**src/rtl/tl_sensor_cond.sv**
```systemverilog
// tl_sensor_cond: synchronize, debounce and hold-stretch two car detectors into Ta/Tb plus arrival pulses
//   clk     - single clock, rising edge
//   reset   - synchronous active-high reset
//   tick    - time-base strobe; debounce and hold counters advance only when high
//   sa_raw  - raw asynchronous detector, street A
//   sb_raw  - raw asynchronous detector, street B
//   Ta, Tb  - conditioned traffic-present, registered
//   arr_a/b - one-cycle pulse on each new detection, registered
module tl_sensor_cond #(
    parameter int DB_CYCLES   = 4,
    parameter int HOLD_CYCLES = 8,
    parameter int CW          = 4
) (
    input  logic clk,
    input  logic reset,
    input  logic tick,
    input  logic sa_raw,
    input  logic sb_raw,
    output logic Ta,
    output logic Tb,
    output logic arr_a,
    output logic arr_b
);
    localparam logic [1:0] IDLE = 2'd0;
    localparam logic [1:0] OCC  = 2'd1;
    localparam logic [1:0] HOLD = 2'd2;

    logic [1:0] raw;
    logic [1:0] t;
    logic [1:0] arr;

    assign raw   = {sb_raw, sa_raw};
    assign Ta    = t[0];
    assign Tb    = t[1];
    assign arr_a = arr[0];
    assign arr_b = arr[1];

    for (genvar c = 0; c < 2; c++) begin : g_ch
        logic          s1_q, s2_q, db_q, db_d, arr_q, arr_d;
        logic [CW-1:0] dcnt_q, dcnt_d, hcnt_q, hcnt_d;
        logic [1:0]    state_q, state_d;
        logic          dne, fire;

        always_ff @(posedge clk) begin
            if (reset) begin
                s1_q    <= 1'b0;
                s2_q    <= 1'b0;
                db_q    <= 1'b0;
                dcnt_q  <= '0;
                hcnt_q  <= '0;
                state_q <= IDLE;
                arr_q   <= 1'b0;
            end else begin
                s1_q    <= raw[c];
                s2_q    <= s1_q;
                db_q    <= db_d;
                dcnt_q  <= dcnt_d;
                hcnt_q  <= hcnt_d;
                state_q <= state_d;
                arr_q   <= arr_d;
            end
        end

        // debounced value flips only after DB_CYCLES consecutive disagreeing ticks
        always_comb begin
            dne    = s2_q != db_q;
            fire   = tick && dne && dcnt_q == CW'(DB_CYCLES - 1);
            db_d   = fire ? s2_q : db_q;
            dcnt_d = !tick ? dcnt_q : (!dne || fire) ? '0 : dcnt_q + CW'(1);
        end

        // re-detection in HOLD wins over hold expiry
        always_comb begin
            state_d = state_q;
            hcnt_d  = hcnt_q;
            if (state_q == IDLE && db_q) begin
                state_d = OCC;
            end else if (state_q == OCC && !db_q) begin
                state_d = HOLD;
                hcnt_d  = CW'(HOLD_CYCLES - 1);
            end else if (state_q == HOLD && db_q) begin
                state_d = OCC;
            end else if (state_q == HOLD && tick) begin
                state_d = (hcnt_q == '0) ? IDLE : HOLD;
                hcnt_d  = (hcnt_q == '0) ? hcnt_q : hcnt_q - CW'(1);
            end
        end

        always_comb begin
            arr_d = state_q == IDLE && db_q;
        end

        assign t[c]   = state_q != IDLE;
        assign arr[c] = arr_q;
    end
endmodule

```
**config.mk**
```make
export PLATFORM = asap7
export DESIGN_NAME = tl_sensor_cond
export DESIGN_NICKNAME = d
export VERILOG_FILES = /design/src/rtl/tl_sensor_cond.sv
export SDC_FILE = /design/constraint.sdc
export NUM_CORES = 1
export LEC_CHECK = 0
export ABC_AREA = 1
export ABC_CLOCK_PERIOD_IN_PS = 520
export BUFFER_PORTS_ARGS = -buffer_cell BUFx2_ASAP7_75t_R
export CORE_ASPECT_RATIO = 1.5
export CORE_MARGIN = 1.2
export CORE_UTILIZATION = 60
export CORNER = WC
export DETAILED_ROUTE_END_ITERATION = 8
export GPL_ROUTABILITY_DRIVEN = 0
export PLACE_DENSITY = 0.87
export SYNTH_ARGS = -nofsm -noshare
export SYNTH_HDL_FRONTEND = slang
export SYNTH_SLANG_ARGS = --single-unit
```
**constraint.sdc**
```tcl
# times in ps, capacitances in fF
create_clock -name clk -period 520 [get_ports clk]
set_clock_uncertainty 5 [all_clocks]
set_input_delay 52 -clock clk [delete_from_list [all_inputs] [get_ports clk]]
set_output_delay 52 -clock clk [all_outputs]
set_load 1 [all_outputs]
```
==> flow_metrics.tcl, run 1 <==
set metrics [dict create \
    start_util_pct 62.42 \
    core-area_um2 41.01 \
    ys_dominant_reg_cell "DFFHQNx1" \
    clock_path_buffers 2 \
    io_pins 9 \
    slew_headroom_pct 48.66 \
    arrival_ps 314 \
    synth_warnings 1 \
    cp_num_cells 2 \
    area_growth_pct 3.817 \
    grt-ovfl-total 0 \
    routedWlPerCell_um 1.341 \
    place_hpwl_um 274.1 \
    globalRouteTotalUtil_pct 5.656 \
    vias_per_cell 5.695 \
    synth.most_common_cell "DFFHQNx1" \
    synth_comb_area_leader "simple AND/OR/NAND/NOR gates" \
    h-tree-depth 1 \
    syn-num-nets 190 \
    clkTransAtPathRegs_ps 74 \
    cts_root_buf "BUFx2" \
    grt_first_pass_wirelength_um 603 \
    drv_slew 0 \
    grt_pass1_vias 1412 \
    path_class "reg -> out" \
    post-place-cells 240 \
    hold_class "in -> reg" \
    critical_path_peak_fanout 7 \
    row_count 29 \
    clock_latency_ps 78 \
    setup_viol 0 \
    synth_compound_area_share_pct 18.79 \
    yosys.area.top_type_share_pct 31.89 \
    holdPathStages 3 \
    hold_viol_final 0 \
    drt_wl_total_um 330 \
    die_y_um 10.40 \
    layout.cells.non_filler 246 \
    tightest_slew_ps 164.3 \
    die_x_um 7.733 \
    drc 0 \
    num_antenna_cells 0 \
    cp_slowest_stage_delay_ps 151 \
    synth_cell_types 29 \
    rsz0062_at_grt "false" \
    drive_gt1_share_pct 26.06 \
    fin_crit_sh_pct 71.43 \
    cp-end-kind "output port" \
    fillers 227 \
    holdWs_ps 11.27 \
    reg2regPathDepth 5 \
    cts_resized 0 \
    slowest_stage "DFFHQNx1" \
    avgSynthCellArea_um2 0.1384 \
    cp_num_buf_inv 1 \
    min_period_ps 371.4 \
    synth-xor-area-share_pct 6.492 \
    peakVddDrop_mv 1.720 \
    yosys-top-cells-count "DFFHQNx1 (28), INVx1 (20), NAND2x1 (20)" \
    p_per_area_nw_per_um2 2971 \
    cp_cell_sequence "NAND2x1 > BUFx2" \
    num-nets-final 194 \
    synth_top_cell_by_area "DFFHQNx1" \
    fin_area_um2 26.58 \
    hold_buffers 2 \
    fin_util_pct 64.81 \
    die_area_um2 80.42 \
    p_leak_nw 332.8 \
    vias 1401 \
    outcome "finished clean" \
    crit_family "flip-flops" \
    portBuffers 8 \
    ant_nets 0 \
    post-cts-setup-buffer-count 0 \
    ys_ff_latch 28 \
    cp.required_ps 463 \
    clock.fmax_mhz 2692 \
    cts.sinks 28 \
    tns_ps 0 \
    cts_buffers 3 \
    synthAdderAreaFrac_pct 0 \
    synthTopCellsByArea "DFFHQNx1 (32%), OAI21x1 (7.7%), AOI21x1 (7.3%), NAND2x1 (6.8%), NAND3x1 (5.0%)" \
    firstDrtPassIters 2 \
    cts_tree "done" \
    synth-async-reset-ratio_pct 0 \
    synth_seq_area_share_pct 31.89 \
    drt-initial-drc-count 14 \
    cap_viol_max_count 0 \
    synthSimpleGateAreaFrac_pct 30.01 \
    syn_area_um2 25.60 \
    placed_area_um2 26.10 \
    cp-start-kind "flop" \
    synth_cells 185 \
    grt_max_degree 16 \
]
-- power breakdown --
part	switching, mW	internal, mW	total (mW)
logic	0.00316	0.00234	0.00576
registers	0.000585	0.0506	0.0512
clock network	0.0146	0.00741	0.0220
total	0.0183	0.0603	0.0790
-- metrics by stage --
| stage | setup WS, ps | power, mW |
|---|---|---|
| floorplan | 226.5 | 0.05848 |
| global route | 134.0 | 0.08081 |
| detailed placement | 168.4 | 0.05889 |
| global placement | 177.1 | 0.05880 |
| finish | 148.6 | 0.07898 |
| CTS | 145.8 | 0.07922 |
-- path summary, 6_finish.rpt --
kind	from	end	slack, ps
worst max-delay path	g_ch[1].state_q[0]	Tb	149
worst min-delay path	sb_raw	g_ch[1].s1_q	11
worst min register to register	g_ch[0].s1_q	g_ch[0].s2_q	66
worst max register to register	g_ch[0].state_q[0]	g_ch[0].hcnt_q[2]	156
-- cells by family (layout without fill, tap and decap cells) --
| group | count (synthesis) | after routing |
|---|---|---|
| AO/OA/AOI/OAI | 41 | 41 |
| XOR/XNOR | 10 | 10 |
| buffers and inverters | 38 | 41 |
| flip-flops | 28 | 28 |
| AND/OR/NAND/NOR | 68 | 68 |
-- area by class of cell --
cell class              count  area [µm²]  area share, %
repair buffers             10      0.7290          2.743
well taps                  58       1.691          6.363
clock buffers               4      0.3353          1.262
inverters                  27       1.502          5.650
flip-flops and latches     28       8.165          30.72
multi-input cells         119       14.16          53.26
-- worst reg2reg max path: cells and delay by family (launching register included) --
family / cells / stage delay [ps]
AOI/OAI and AO/OA: 3 / 82
buffers and inverters: 1 / 32
DFF: 1 / 154
and+or+nand+nor: 1 / 67
-- registers in the layout, summed over array words and instances (netlist names) --
register      count
g_ch.dcnt_q       8
g_ch.hcnt_q       8
g_ch.state_q      4
g_ch.db_q         2
g_ch.s1_q         2
g_ch.s2_q         2
arr_a             1
arr_b             1
-- layer usage --
metal  share of wire, %  global-route usage, %  vias up  wire length (µm)
M1                    -                      -      584                 -
M2                   32                  10.73      774               107
M3                   61                  13.18       34               200
M4                  4.8                  1.453        9                16
M5                  1.8                  1.627        0                 6
M6                    0                      0        0                 0
M7                    0                      0        -                 0
-- cell usage in the layout, fill, tap and decap left out, types with 3 or more instances in the layout --
master	Yosys	final
INVx2	4	4
AOI21x1	16	16
NAND2x1	20	20
AND2x2	6	6
XOR2x1	3	3
BUFx2	4	13
OR3x1	6	6
OAI21x1	17	17
XOR2x2	6	6
INVx1	20	20
DFFHQNx1	28	28
NOR2x2	8	8
NAND3x1	8	8
NOR2x1	10	10
(Power assumes the default switching activity.)
==> inputs of run 2 (changes only) <==
--- a/config.mk
+++ b/config.mk
@@ -6,7 +6,7 @@
 export NUM_CORES = 1
 export LEC_CHECK = 0
 export ABC_AREA = 1
-export ABC_CLOCK_PERIOD_IN_PS = 520
+export ABC_CLOCK_PERIOD_IN_PS = 380
 export BUFFER_PORTS_ARGS = -buffer_cell BUFx2_ASAP7_75t_R
 export CORE_ASPECT_RATIO = 1.5
 export CORE_MARGIN = 1.2
==> constraint.sdc (replaced) <==
# times in ps, capacitances in fF
create_clock -name clk -period 380 [get_ports clk]
set_clock_uncertainty 5 [all_clocks]
set_input_delay 38 -clock clk [delete_from_list [all_inputs] [get_ports clk]]
set_output_delay 38 -clock clk [all_outputs]
set_load 1 [all_outputs]
==> run 2 against run 1 <==
Flip-flop and latch count unchanged; count of clock-buffer cells in the layout decreased by 1; final cell count is 4.9% higher; utilization is 2.1 points higher; critical path depth grew 1; clock power rose by 29%.
==> flow_metrics.tcl, run 2 (same netlist as run 1, synthesis figures left out) <==
set metrics [dict create \
    drc 0 \
    tightest_slew_ps 143.2 \
    cp_cell_sequence "BUFx2 > NAND2x1 > BUFx2" \
    rsz0062_at_grt "false" \
    clock.fmax_mhz 2732 \
    routedWlPerCell_um 1.302 \
    critical_path_peak_fanout 5 \
    fin_util_pct 66.94 \
    clock_latency_ps 78 \
    final_cell_mix "DFFHQNx1 (26), BUFx2 (24), INVx1 (20), NAND2x1 (20), OAI21x1 (17)" \
    fin_area_um2 27.45 \
    peakVddDrop_mv 2.341 \
    fillers 217 \
    area_growth_pct 7.234 \
    vias_per_cell 5.399 \
    row_count 29 \
    internal_power_uw 80.48 \
    drt_wl_total_um 336 \
    io_pins 9 \
    cp_slowest_stage_delay_ps 137 \
    start_util_pct 62.42 \
    pre_cts_ws_ps 36.44 \
    hold_viol_final 0 \
    firstDrtPassIters 2 \
    p_comb_share_pct 8.0 \
    tns_ps 0 \
    h-tree-depth 1 \
    cp-end-kind "output port" \
    wl_m4_um 13 \
    arrival_ps 323 \
    seq_area_um2 8.194 \
    crit_family "flip-flops" \
    cts.sinks 28 \
    grt-ovfl-total 0 \
    p_per_area_nw_per_um2 3896 \
    cap_viol_max_count 0 \
    wl_m3_um 194 \
    grt_max_degree 17 \
    clock_path_buffers 2 \
    post-place-cells 243 \
    drive_gt1_share_pct 31.50 \
    p_sw_share_pct 24.44 \
    wl_m2_um 121 \
    cp-start-kind "flop" \
    die_x_um 7.733 \
    placed_area_um2 26.32 \
    drt-initial-drc-count 32 \
    outcome "finished clean" \
    layout.cells.non_filler 258 \
    grt_pass1_vias 1427 \
    die_y_um 10.40 \
    cp_num_buf_inv 2 \
    cts_tree "done" \
    cp.required_ps 337 \
    drv_slew 0 \
    die_area_um2 80.42 \
    cpMostUsedCell "BUFx2" \
    num-nets-final 206 \
    multi_input_area_um2 14.16 \
    p_leak_nw 349.4 \
    grt_first_pass_wirelength_um 604 \
    hold_class "in -> reg" \
    top_regs "g_ch.dcnt_q: 8 flops, g_ch.hcnt_q: 8 flops, g_ch.state_q: 4 flops" \
    holdWs_ps 14.20 \
    clkTransAtPathRegs_ps 76 \
    cts_root_buf "BUFx2" \
    min_period_ps 366.0 \
    fin_total_pwr_uw 107.0 \
    slowest_stage "DFFHQNx2" \
    globalRouteTotalUtil_pct 5.565 \
    slew_headroom_pct 55.26 \
    layout_commonest_cell "DFFHQNx1" \
    num_antenna_cells 0 \
    final.setup.worst_slack_ps 14.02 \
    place_hpwl_um 264.5 \
    top_layer "M5" \
    vias 1393 \
    pwr-share-seq_pct 65.5 \
    p_switching_uw 26.15 \
    path_class "reg -> out" \
    fin_crit_sh_pct 96.31 \
    ant_nets 0 \
    setup_viol 0 \
    p_clk_share_pct 26.4 \
    core-area_um2 41.01 \
    portBuffers 8 \
    cts_buffers 3 \
]
-- run 2: final cells by class --
type                       instances  area share, %
sequential                        28          29.85
clock buffer                       3         0.7966
multi-input combinational        119          51.57
tap                               58          6.160
inverter                          27          5.470
timing repair buffer              22          5.895
clock inverter                     1         0.2655
-- run 2: final timing paths --
| check | cells after the start | startpoint | to | slack [ps] |
|---|---|---|---|---|
| setup / recovery | 3 | g_ch[1].state_q[0] | Tb | 14 |
| setup reg to reg | 5 | g_ch[1].state_q[1] | g_ch[1].hcnt_q[2] | 25 |
| hold / removal | 4 | reset | arr_a | 14 |
| hold reg to reg | 1 | g_ch[1].s1_q | g_ch[1].s2_q | 58 |
-- run 2: worst register-to-register path, delay by kind of cell (launching register included) --
kind	cells	stage delay (ps)
simple gates	2	101
flops	1	146
compound gates	3	82
-- run 2: timing repair --
item / CTS / global route
setup buffers: 0 / 4
gates resized for setup: 2 / 0
setup endpoints to repair: 2 / 2
hold buffers: 7 / 0
cloned: 0 / 0
hold endpoints to repair: 4 / 0
-- run 2: power by group through the flow --
stage / registers, mW / clock network (mW) / logic, mW
5_1_grt: 0.0702 / 0.0300 / 0.00907
6_report: 0.0701 / 0.0283 / 0.00859
4_1_cts: 0.0701 / 0.0287 / 0.00861
3_3_place_gp: 0.0729 / 0 / 0.00763
3_5_place_dp: 0.0729 / 0 / 0.00768
2_1_floorplan: 0.0728 / 0 / 0.00706
-- run 2: per-layer routing --
| layer | global-route usage [%] | vias up |
|---|---|---|
| M7 | 0 | - |
| M6 | 0 | 0 |
| M5 | 1.423 | 0 |
| M4 | 1.297 | 6 |
| M3 | 12.69 | 29 |
| M2 | 11.18 | 752 |
| M1 | - | 606 |
